$ cat src/rtl/serial_addsub_pkg.sv
// Shared types and constants for the bit-serial adder/subtractor.
package serial_addsub_pkg;

   typedef enum logic [1:0] {
      IDLE = 2'd0,
      RUN  = 2'd1,
      DONE = 2'd2
   } state_t;

   localparam logic MODE_ADD = 1'b0;
   localparam logic MODE_SUB = 1'b1;

endpackage

$ cat src/rtl/serial_fa_cell.sv
// One-bit full adder with its carry flop; the carry can be preset at the start
// of an operation and then advances once per enabled cycle.
module serial_fa_cell (
   input  logic clk,
   input  logic rst,
   input  logic load,
   input  logic load_val,
   input  logic en,
   input  logic a,
   input  logic b,
   output logic sum,
   output logic carry,
   output logic carry_next
);

   assign sum        = a ^ b ^ carry;
   assign carry_next = (a & b) | (a & carry) | (b & carry);

   always_ff @(posedge clk) begin
      if (rst)
         carry <= 1'b0;
      else if (load)
         carry <= load_val;
      else if (en)
         carry <= carry_next;
   end

endmodule

$ cat src/rtl/serial_addsub.sv
// Bit-serial two's-complement adder/subtractor: one result bit per cycle, LSB
// first, with carry/borrow and signed-overflow flags captured on the last bit.
module serial_addsub
   import serial_addsub_pkg::*;
#(
   parameter int WIDTH = 8
) (
   input  logic             clk,
   input  logic             rst,
   input  logic             start,
   input  logic             sub,
   input  logic [WIDTH-1:0] a,
   input  logic [WIDTH-1:0] b,
   output logic             ready,
   output logic             busy,
   output logic             done,
   output logic [WIDTH-1:0] result,
   output logic             carry_o,
   output logic             ovf_o
);

   localparam int CW = (WIDTH > 1) ? $clog2(WIDTH) : 1;

   state_t           state;
   state_t           state_next;
   logic [WIDTH-1:0] a_sh;
   logic [WIDTH-1:0] b_sh;
   logic [WIDTH-1:0] res_sh;
   logic [CW-1:0]    cnt;
   logic             mode;
   logic             accept;
   logic             last;
   logic             sum_bit;
   logic             c_cur;
   logic             c_next;

   assign accept = (state == IDLE) && start;
   assign last   = (state == RUN) && (cnt == CW'(WIDTH - 1));

   assign ready  = (state == IDLE);
   assign busy   = (state == RUN);
   assign done   = (state == DONE);
   assign result = res_sh;

   always_ff @(posedge clk) begin
      if (rst)
         state <= IDLE;
      else
         state <= state_next;
   end

   always_comb begin
      state_next = state;
      case (state)
         IDLE:    if (start) state_next = RUN;
         RUN:     if (last)  state_next = DONE;
         DONE:    state_next = IDLE;
         default: state_next = IDLE;
      endcase
   end

   // Subtraction is A + ~B + 1: B is inverted at load and the carry preset to 1.
   serial_fa_cell u_fa (
      .clk        (clk),
      .rst        (rst),
      .load       (accept),
      .load_val   (sub),
      .en         (state == RUN),
      .a          (a_sh[0]),
      .b          (b_sh[0]),
      .sum        (sum_bit),
      .carry      (c_cur),
      .carry_next (c_next)
   );

   always_ff @(posedge clk) begin
      if (rst) begin
         a_sh    <= '0;
         b_sh    <= '0;
         res_sh  <= '0;
         cnt     <= '0;
         mode    <= MODE_ADD;
         carry_o <= 1'b0;
         ovf_o   <= 1'b0;
      end else if (accept) begin
         a_sh <= a;
         b_sh <= (sub == MODE_SUB) ? ~b : b;
         cnt  <= '0;
         mode <= sub;
      end else if (state == RUN) begin
         res_sh <= {sum_bit, res_sh[WIDTH-1:1]};
         a_sh   <= a_sh >> 1;
         b_sh   <= b_sh >> 1;
         cnt    <= cnt + CW'(1);
         // On the MSB, c_cur is the carry into it and c_next the carry out.
         if (last) begin
            carry_o <= c_next ^ (mode == MODE_SUB);
            ovf_o   <= c_cur ^ c_next;
         end
      end
   end

endmodule

$ cat config.mk
export PLATFORM = asap7
export DESIGN_NAME = serial_addsub
export DESIGN_NICKNAME = d
export VERILOG_FILES = /design/src/rtl/serial_addsub_pkg.sv /design/src/rtl/serial_fa_cell.sv /design/src/rtl/serial_addsub.sv
export SDC_FILE = /design/constraint.sdc
export NUM_CORES = 1
export LEC_CHECK = 0
export BUFFER_PORTS_ARGS = -buffer_cell BUFx2_ASAP7_75t_R
export CORE_ASPECT_RATIO = 1.25
export CORE_UTILIZATION = 55
export CORNER = TC
export CTS_CLUSTER_SIZE = 28
export DETAILED_ROUTE_END_ITERATION = 8
export PLACE_DENSITY_LB_ADDON = 0.3
export REMOVE_ABC_BUFFERS = 1
export SYNTH_ARGS = -nofsm -noshare
export SYNTH_HDL_FRONTEND = slang
export SYNTH_SLANG_ARGS = --single-unit
$ cat constraint.sdc
# times in ps, capacitances in fF
create_clock -name clk -period 240 [get_ports clk]
set_input_delay 12 -clock clk [delete_from_list [all_inputs] [get_ports clk]]
set_output_delay 12 -clock clk [all_outputs]
set_load 0.5 [all_outputs]
$ cat asap7_excerpts/config.mk
# From asap7/config.mk (excerpt)
# The design's config.mk overrides what is set with ?=.
export DONT_USE_CELLS          = *x1p*_ASAP7* *xp*_ASAP7*
export DONT_USE_CELLS          += SDF* ICG*
export MIN_ROUTING_LAYER       ?= M2
export MIN_CLK_ROUTING_LAYER   ?= M4
export MAX_ROUTING_LAYER       ?= M7
$ cat asap7_excerpts/tech.lef
# From asap7/lef/asap7_tech_1x_201209.lef (excerpt)
LAYER M2
  TYPE ROUTING ;
  DIRECTION HORIZONTAL ;
  WIDTH 0.018 ;
  PITCH 0.045 0.036 ;
END M2
LAYER M3
  TYPE ROUTING ;
  DIRECTION VERTICAL ;
  PITCH 0.036 ;
  WIDTH 0.018 ;
END M3
LAYER M4
  TYPE ROUTING ;
  DIRECTION HORIZONTAL ;
  PITCH 0.048 ;
  WIDTH 0.024 ;
END M4
LAYER M5
  TYPE ROUTING ;
  DIRECTION VERTICAL ;
  PITCH 0.048 ;
  WIDTH 0.024 ;
END M5
LAYER M6
  TYPE ROUTING ;
  DIRECTION HORIZONTAL ;
  PITCH 0.064 ;
  WIDTH 0.032 ;
END M6
LAYER M7
  TYPE ROUTING ;
  DIRECTION VERTICAL ;
  PITCH 0.064 ;
  WIDTH 0.032 ;
  TYPE ROUTING ;
  DIRECTION VERTICAL ;
END M7
# From asap7/lef/asap7sc7p5t_28_R_1x_220121a.lef (excerpt)
SITE asap7sc7p5t
  CLASS CORE ;
  SIZE 0.054 BY 0.270 ;
END asap7sc7p5t
$ cat asap7_excerpts/setRC.tcl
# From asap7/setRC.tcl (excerpt)
# kohm/um and fF/um, for estimates until the routed wires are extracted.
set_layer_rc -layer M2 -resistance 4.62311E-02 -capacitance 1.84542E-01
set_layer_rc -layer M3 -resistance 3.63251E-02 -capacitance 1.53955E-01
set_layer_rc -layer M4 -resistance 2.03083E-02 -capacitance 1.89434E-01
set_layer_rc -layer M5 -resistance 1.93005E-02 -capacitance 1.71593E-01
set_layer_rc -layer M6 -resistance 1.18619E-02 -capacitance 1.76146E-01
set_layer_rc -layer M7 -resistance 1.25311E-02 -capacitance 1.47030E-01
set_wire_rc -signal -resistance 3.23151E-02 -capacitance 1.73323E-01
set_wire_rc -clock -resistance 5.13971E-02 -capacitance 1.44549E-01
$ cat asap7_excerpts/cells.lib
/* Parts of the Liberty data used for synthesis and timing (excerpt, values as in the source). It
   holds, for a selection of cell families, the type with the most instances after synthesis. It
   also covers part of the worst setup path after synthesis. Some of that path's arcs have their
   delay table, with only the index points near the path's slews and loads. Of an arc's conditions,
   only those that set its delay on the path are kept. The other tables are samples, cut to their
   first index points. Units and nominal conditions, the same in each file, are given once. Other
   cells, attributes and tables are omitted. */
/* asap7/lib/NLDM/asap7sc7p5t_AO_RVT_TT_nldm_211120.lib.gz */
library (asap7sc7p5t_AO_RVT_TT_nldm_211120) {
  delay_model : table_lookup;
  capacitive_load_unit (1,ff);
  leakage_power_unit : "1pW";
  time_unit : "1ps";
  voltage_unit : "1V";
  nom_temperature : 25;
  nom_voltage : 0.7;
  operating_conditions (PVT_0P7V_25C) {
    process : 1;
    temperature : 25;
    voltage : 0.7;
  }
  lu_table_template (delay_template_7x7_x1) {
    variable_1 : input_net_transition;
    variable_2 : total_output_net_capacitance;
  }
  cell (AO21x1_ASAP7_75t_R) {
    area : 0.08748;
    leakage_power () {
      value : 121.333;
    }
    pin (Y) {
      direction : output;
      function : "(A1 * A2) + (B)";
      max_capacitance : 46.08;
    }
    pin (A1) {
      direction : input;
      capacitance : 0.556025;
    }
    pin (A2) {
      direction : input;
      capacitance : 0.57002;
    }
    pin (B) {
      direction : input;
      capacitance : 0.570737;
    }
  }
  cell (AO21x2_ASAP7_75t_R) {
    area : 0.10206;
    pin (Y) {
      direction : output;
      function : "(A1 * A2) + (B)";
      max_capacitance : 92.16;
      timing () {
        related_pin : "B";
        timing_sense : positive_unate;
        timing_type : combinational;
        when : "(!A1 * A2)";
        cell_rise (delay_template_7x7_x1) {
          index_1 ("10, 20");
          index_2 ("1.44, 2.88");
          values ( \
            "17.4474, 20.7418", \
            "20.6927, 23.9607" \
          );
        }
      }
    }
    pin (A1) {
      direction : input;
      capacitance : 0.556339;
    }
    pin (A2) {
      direction : input;
      capacitance : 0.5718;
    }
    pin (B) {
      direction : input;
      capacitance : 0.572446;
    }
  }
  cell (AO32x1_ASAP7_75t_R) {
    area : 0.11664;
    pin (Y) {
      direction : output;
      function : "(A1 * A2 * A3) + (B1 * B2)";
      max_capacitance : 46.08;
      timing () {
        related_pin : "B2";
        timing_sense : positive_unate;
        timing_type : combinational;
        when : "(A1 * A2 * !A3 * B1)";
        cell_rise (delay_template_7x7_x1) {
          index_1 ("5, 10, 20");
          index_2 ("0.72, 1.44");
          values ( \
            "22.6965, 26.6416", \
            "23.8189, 27.7718", \
            "26.075, 30.023" \
          );
        }
      }
    }
    pin (A1) {
      direction : input;
      capacitance : 0.502399;
    }
    pin (A2) {
      direction : input;
      capacitance : 0.416872;
    }
    pin (A3) {
      direction : input;
      capacitance : 0.465327;
    }
    pin (B1) {
      direction : input;
      capacitance : 0.443051;
    }
    pin (B2) {
      direction : input;
      capacitance : 0.401133;
    }
  }
}
/* asap7/lib/NLDM/asap7sc7p5t_INVBUF_RVT_TT_nldm_220122.lib.gz */
library (asap7sc7p5t_INVBUF_RVT_TT_nldm_211120) {
  lu_table_template (delay_template_7x7_x1) {
    variable_1 : input_net_transition;
    variable_2 : total_output_net_capacitance;
  }
  power_lut_template (power_template_7x7_x1) {
    variable_1 : input_transition_time;
    variable_2 : total_output_net_capacitance;
  }
  cell (BUFx6f_ASAP7_75t_R) {
    area : 0.1458;
    pin (Y) {
      direction : output;
      function : "A";
      max_capacitance : 184.32;
      timing () {
        related_pin : "A";
        timing_sense : positive_unate;
        timing_type : combinational;
        cell_rise (delay_template_7x7_x1) {
          index_1 ("20, 40");
          index_2 ("2.88, 5.76, 11.52, 23.04");
          values ( \
            "19.7255, 22.1322, 26.3731, 34.3126", \
            "24.7103, 27.1907, 31.4782, 39.4574" \
          );
        }
      }
    }
    pin (A) {
      direction : input;
      capacitance : 1.20287;
    }
  }
  cell (INVx1_ASAP7_75t_R) {
    area : 0.04374;
    leakage_power () {
      value : 51.1588;
    }
    pin (Y) {
      direction : output;
      function : "!A";
      max_capacitance : 46.08;
      internal_power () {
        related_pin : "A";
        rise_power (power_template_7x7_x1) {
          index_1 ("5, 10");
          index_2 ("0.72, 1.44, 2.88");
          values ( \
            "0.121576, 0.124757, 0.126906", \
            "0.116237, 0.119238, 0.120157" \
          );
        }
      }
    }
    pin (A) {
      direction : input;
      capacitance : 0.619928;
    }
  }
}
/* asap7/lib/NLDM/asap7sc7p5t_SEQ_RVT_TT_nldm_220123.lib */
library (asap7sc7p5t_SEQ_RVT_TT_nldm_220123) {
  lu_table_template (delay_template_7x7) {
    variable_1 : input_net_transition;
    variable_2 : total_output_net_capacitance;
  }
  power_lut_template (passive_power_template_7x1) {
    variable_1 : input_transition_time;
  }
  cell (DFFHQNx1_ASAP7_75t_R) {
    area : 0.2916;
    leakage_power () {
      value : 229.737;
    }
    pin (QN) {
      direction : output;
      function : "IQN";
      max_capacitance : 46.08;
      timing () {
        related_pin : "CLK";
        timing_sense : non_unate;
        timing_type : rising_edge;
        cell_rise (delay_template_7x7) {
          index_1 ("5, 10");
          index_2 ("0.72, 1.44");
          values ( \
            "46.8856, 51.7585", \
            "48.6113, 53.4897" \
          );
        }
      }
    }
    pin (CLK) {
      direction : input;
      capacitance : 0.474736;
      internal_power () {
        when : "(!D * !QN)";
        fall_power (passive_power_template_7x1) {
          index_1 ("5, 10, 20");
          values ( \
            "0.573837, 0.570405, 0.564506" \
          );
        }
      }
    }
    pin (D) {
      direction : input;
      capacitance : 0.558822;
    }
    ff (IQN,IQNN) {
      clocked_on : "CLK";
      next_state : "!D";
    }
  }
}
/* asap7/lib/NLDM/asap7sc7p5t_SIMPLE_RVT_TT_nldm_211120.lib.gz */
library (asap7sc7p5t_SIMPLE_RVT_TT_nldm_211120) {
  lu_table_template (delay_template_7x7_x1) {
    variable_1 : input_net_transition;
    variable_2 : total_output_net_capacitance;
  }
  cell (AND3x1_ASAP7_75t_R) {
    area : 0.08748;
    pin (Y) {
      direction : output;
      function : "(A * B * C)";
      max_capacitance : 46.08;
      timing () {
        related_pin : "B";
        timing_sense : positive_unate;
        timing_type : combinational;
        cell_rise (delay_template_7x7_x1) {
          index_1 ("10, 20");
          index_2 ("0.72, 1.44, 2.88");
          values ( \
            "24.1001, 27.8392, 34.2918", \
            "26.3619, 30.0796, 36.5231" \
          );
        }
      }
    }
    pin (A) {
      direction : input;
      capacitance : 0.589755;
    }
    pin (B) {
      direction : input;
      capacitance : 0.553015;
    }
    pin (C) {
      direction : input;
      capacitance : 0.55229;
    }
  }
  cell (NAND2x1_ASAP7_75t_R) {
    area : 0.08748;
    leakage_power () {
      value : 91.2355;
    }
    pin (Y) {
      direction : output;
      function : "(!A) + (!B)";
      max_capacitance : 46.08;
    }
    pin (A) {
      direction : input;
      capacitance : 0.990183;
    }
    pin (B) {
      direction : input;
      capacitance : 0.990331;
    }
  }
  cell (NOR2x1_ASAP7_75t_R) {
    area : 0.08748;
    leakage_power () {
      value : 82.0628;
    }
    pin (Y) {
      direction : output;
      function : "(!A * !B)";
      max_capacitance : 46.08;
    }
    pin (A) {
      direction : input;
      capacitance : 1.00136;
    }
    pin (B) {
      direction : input;
      capacitance : 1.01718;
    }
  }
}
-- Word-level counts from Yosys, hierarchy flattened
Cells that the tools add are included.
- flip-flop bits (word level): 33
- latch bits: 0
- memory bits (writable): 0
- bits in read-only memories: 0
- input port bits: 20
- logic and storage cells: 44
- memories kept: 0
- add/subtract/negate cells: 1
- $mul: 0
- div/mod/pow operators: 0
- order comparisons: 0
- equal/unequal tests: 5
- shifts and indexed selects: 0
- muxes and demuxes: 10
- bitwise gates (word level): 11
- reductions and logical operators: 8
- operators by type and width (operator ; count):
    two-way mux 8 bit ; 5
    NOT 8 bit ; 1
    two-way mux 2 bit ; 2
    one-hot mux 2 bit (2 select lines) ; 1
    AND reduction 2 bit ; 2
    bitwise XOR 1 bit ; 4
    adder 3 x 1 -> 3 bit, second input constant ; 1
    bitwise AND 1 bit ; 3
    equality test 3 bit, second input constant ; 1
    AND reduction 3 bit ; 1
    equality test 2 x 1 -> 1 bit, second input constant ; 1
    equality test 2 bit, second input constant ; 1
    logical AND 1 bit ; 2
    zero test 2 bit ; 1
    two-way mux 1 bit ; 2
    inequality test 2 x 1 -> 1 bit, second input constant ; 1
    inequality test 2 bit, second input constant ; 1
    OR 1 bit ; 2
    nonzero test 2 bit ; 1
    OR reduction 2 bit ; 1
    NOT 1 bit ; 1

-- Longest topological paths before layout
- depth after elaboration: 5
- mapped depth: 7
- gate-level depth less buffers: 5

-- By module
Synthesis repeated with hierarchy kept, for this count alone.
- cell total of the unflattened synthesis: 172
- area, all modules: 23.036 um^2
- modules (own cells, without submodules) (module ; times used ; cells an instance ; area an instance (um^2) ; sequential area each (um^2)):
    serial_addsub ; 1 ; 161 ; 21.899 ; 9.331
    serial_fa_cell ; 1 ; 11 ; 1.137 ; 0.292

-- Least setup slack after synthesis
No wires, ideal clock.
- path type: register to register
- start point: register state[0]
- end point: register b_sh[3]
- library setup time: 17.3 ps
- data arrival time: 186.6 ps
- required time: 222.7 ps
- setup slack: 36.1 ps
- cell stages (with the launch flop): 7
- period minus slack after synthesis: 203.9 ps
- cells stage by stage: DFFHQNx1 > BUFx6f > AND3x1 > BUFx3 > AND2x4 > AO32x1 > AO21x2
- word-level cells in the longest chain between the ends: 3
- elaborated cells on any way between the ends: 5
- classes of those cells: eq/ne: 1; mux: 1; reduce/logical: 3
- RTL lines (item ; line ; source):
    from (decl) ; serial_addsub.sv:24 ; state_t state;
    from (signal assigned) ; serial_addsub.sv:49 ; state <= state_next;
    zero test 2 bit ; serial_addsub.sv:37 ; assign accept = (state == IDLE) && start;
    logical AND 1 bit ; serial_addsub.sv:37 ;
    two-way mux 8 bit or nonzero test 2 bit (tied branches) ; n/a ;
    to (signal assigned) ; serial_addsub.sv:87 ; b_sh <= (sub == MODE_SUB) ? ~b : b;
    to (signal assigned) ; serial_addsub.sv:93 ; b_sh <= b_sh >> 1;
    to (decl) ; serial_addsub.sv:27 ; logic [WIDTH-1:0] b_sh;
Parallel ways exist; a longest one is shown, timed or not.
A chain may end at the register's enable or synchronous reset.

-- Worst setup path after layout
- start point: register state[1]
- end point: output port ready
- word-level cells in the longest chain between the ends: 1
- RTL lines (item ; line ; source):
    zero test 2 bit ; serial_addsub.sv:40 ; assign ready = (state == IDLE);
    to (decl) ; serial_addsub.sv:14 ; output logic ready,
Every way passes these cells.

-- Use of the excerpt's cells after synthesis
- cells by type (library cell ; count ; area (um^2)):
    DFFHQNx1 ; 33 ; 9.623
    INVx1 ; 25 ; 1.094
    AO21x1 ; 11 ; 0.962
    NAND2x1 ; 11 ; 0.962
    NOR2x1 ; 10 ; 0.875
    AND3x1 ; 7 ; 0.612
    BUFx6f ; 3 ; 0.437
    AO32x1 ; 1 ; 0.117
    AO21x2 ; 1 ; 0.102
    types not in the excerpt (19) ; 62 ; 8.223
    total ; 164 ; 23.007

-- Slew, load and delay along the worst setup path after synthesis
No wires, ideal clock.
- path type: register to register
- launch clock arrival: 0.0 ps
- arc by arc (library cell ; pins ; transitions ; slew at the input (ps) ; fanout ; output load (fF) ; cell delay (ps)):
    DFFHQNx1 ; CLK -> QN ; rise -> rise ; 0.0 ; 1 ; 1.20 ; 48.4
    BUFx6f ; A -> Y ; rise -> rise ; 22.5 ; 8 ; 6.51 ; 23.3
    AND3x1 ; B -> Y ; rise -> rise ; 14.1 ; 1 ; 0.63 ; 24.6
    BUFx3 ; A -> Y ; rise -> rise ; 13.0 ; 8 ; 6.22 ; 25.3
    AND2x4 ; B -> Y ; rise -> rise ; 22.4 ; 7 ; 3.63 ; 24.9
    AO32x1 ; B2 -> Y ; rise -> rise ; 13.8 ; 1 ; 0.57 ; 23.8
    AO21x2 ; B -> Y ; rise -> rise ; 12.6 ; 1 ; 0.56 ; 16.3
- data arrival time: 186.6 ps
- required time: 222.7 ps
- setup slack: 36.1 ps

==> flow_summary.toml <==
[run_status]
outcome = "complete, no violations"

[critical_path]
end_kind = "primary output"
critPathMaxFanout = 8
cp.arrival_ps = 216
worst-endpoint-required_ps = 228
critPathKind = "flip-flop to primary output"
rr_worst_depth = 5
crit_path_start_kind = "flip-flop"

[layout]
drive_gt1_frac = 0.488
final_common_cell = "BUFx2"
mostFrequentLayoutCells = "BUFx2 (43), DFFHQNx1 (33), INVx1 (25), NAND2x1 (11), AO21x1 (11)"
final_area_um2 = 27.4
fin_nets = 227
areaGrowthSynthToFinish_pct = 19.3
fill_cells = 209
diodes = 0
final_core_util = 0.683

[route]
wl_m2_um = 128
wl_m4_um = 31
dr_wl_m3_um = 211
drc = 0
routed_via_density = 5.97
drtPass1Iterations = 3
drtIter0Drc = 49
drt-wirelength-per-cell_um = 1.51
wirelength_um = 392
ant_nets = 0
vias = 1547

[placement]
dp_slack_ps = 25.1
placedInstanceArea_um2 = 26.3
io_buffers = 32
gp_congestion = 0.499
hpwl_um = 310

[grt]
grt_pass1_wl_um = 666
overflow = 0
grt_pass1_vias = 1570
grt_max_degree = 14
grt_usage = 0.0727

[logic_synthesis]
postSynthCellCount = 164
synthesis.area_um2 = 23.0
syn_avg_cell_area_um2 = 0.140
ys_types = 28
yosysWarnings = 1
synth_seq_cells = 33
seq_area_frac_synth = 0.418

[worst_hold_path]
hold_path_class = "input pin to flip-flop"
min_delay_path_depth = 4

[power_and_ir_drop]
p_leak_uw = 0.0228
ir_worst_vdd_mv = 6.00
p_per_area_nw_per_um2 = 12300
p_seq_frac = 0.535
p_clk_frac = 0.263
swShare = 0.267
switchingPower_uw = 89.9
p_comb_frac = 0.202
power.internal_uw = 247

[clocking]
cts.repair.resized = 0
htreeDepth = 2
cts_num_sinks = 33
clock_path_buffers = 2
numCtsBuffers = 5
clkLatencyLatePin_ps = 51
root_buffer = "BUFx2"
cts_tree = "done"
clk_pin_slew_ps = 31

[timing]
post-route-min-period_ps = 228
setup_ws_ps = 12.3
rsz0062_at_grt = "false"
fin_crit_sh = 0.949
hold_viol_final = 0
worst_pin_slew_ps = 66.3
fmax_ghz = 4.39
setup_viol = 0
fin_skew_ps = 4.04
maxSlewViolCount = 0
tns_ps = 0
whs_ps = 3.43
maxSlewHeadroom = 0.793

[floorplanning]
io_pins = 33
die_x_um = 7.78
die_h_um = 9.23
initial_core_util = 0.573
coreArea_um2 = 40.2
rows = 26
die-area_um2 = 71.8

[job]
cap_violations = 0
-- routing by layer --
| layer | share of wire | track usage |
|---|---|---|
| M3 | 0.54 | 0.155 |
| M2 | 0.33 | 0.136 |
| M6 | 0 | 0 |
| M5 | 0.051 | 0.0303 |
| M4 | 0.079 | 0.0320 |
| M7 | 0 | 0 |
-- Yosys cell counts, drive strengths merged --
| library cell | instances | area share |
|---|---|---|
| OA222 | 7 | 0.053 |
| OAI21 | 1 | 0.0051 |
| OR3 | 4 | 0.015 |
| XOR2 | 8 | 0.056 |
| XNOR2 | 3 | 0.021 |
| AO222 | 6 | 0.046 |
| NAND2 | 12 | 0.048 |
| AO21 | 12 | 0.046 |
| AO32 | 1 | 0.0051 |
| FA | 1 | 0.0089 |
| BUF | 10 | 0.051 |
| NOR2 | 12 | 0.051 |
| AND3 | 7 | 0.027 |
| DFFHQN | 33 | 0.42 |
| OA21 | 4 | 0.018 |
| OA211 | 9 | 0.046 |
| OR4 | 1 | 0.0044 |
| AOI21 | 1 | 0.0051 |
| INV | 27 | 0.055 |
| AND2 | 5 | 0.022 |
-- per-stage QoR --
stage / instances / power [µW]
floorplan: 154 / 233
global placement: 245 / 251
detailed placement: 245 / 253
CTS: 257 / 337
global route: 259 / 346
finish: 259 / 337
-- what timing repair did --
item                                    in CTS  in global routing
hold buffers                                 4                  1
endpoints found under the setup margin       0                  1
setup buffers                                0                  1
hold endpoints to repair                     4                  1
-- registers in the layout (all words and copies together) (netlist names) --
signal	flops
a_sh	8
b_sh	8
carry_o	1
cnt	3
mode	1
ovf_o	1
result	8
state	2
u_fa.carry	1
-- cells by family after synthesis --
kind of cell,synth area share
compound gates,0.224
simple gates,0.167
buf+inv,0.106
flops,0.418
xor+xnor,0.0767
fa+ha+maj,0.00887
-- worst max-delay path, cell delays in order, from the launching register on --
cell,delay (ps)
DFFHQNx1,63
BUFx3,31
NAND2x1,35
INVx1,14
BUFx2,21
-- layout make-up --
cell class | instances | area, µm² | area share
Multi-Input combinational cell | 94 | 10.9 | 0.399
Sequential cell | 33 | 9.62 | 0.351
Timing Repair Buffer | 45 | 3.46 | 0.126
Tap cell | 52 | 1.52 | 0.0553
Inverter | 27 | 1.27 | 0.0462
Clock buffer | 7 | 0.554 | 0.0202
Clock inverter | 1 | 0.0729 | 0.00266
-- power by group through the flow --
| stage | registers [µW] | logic [µW] | clock network, µW |
|---|---|---|---|
| 2_1_floorplan | 187 | 45.7 | 0 |
| 3_3_place_gp | 187 | 64.2 | 0 |
| 3_5_place_dp | 187 | 65.8 | 0 |
| 4_1_cts | 180 | 67.1 | 89.8 |
| 5_1_grt | 181 | 71.4 | 94.1 |
| 6_report | 180 | 68.2 | 88.7 |
-- final timing paths --
| check | endpoint | slack [ps] | startpoint |
|---|---|---|---|
| worst max-delay path | ready | 12 | state[1] |
| worst min-delay path | a_sh[0] | 3 | a[0] |
| worst max register to register | cnt[2] | 22 | state[0] |
| worst min register to register | a_sh[6] | 67 | a_sh[7] |
Power figures use the tool's default switching activity.
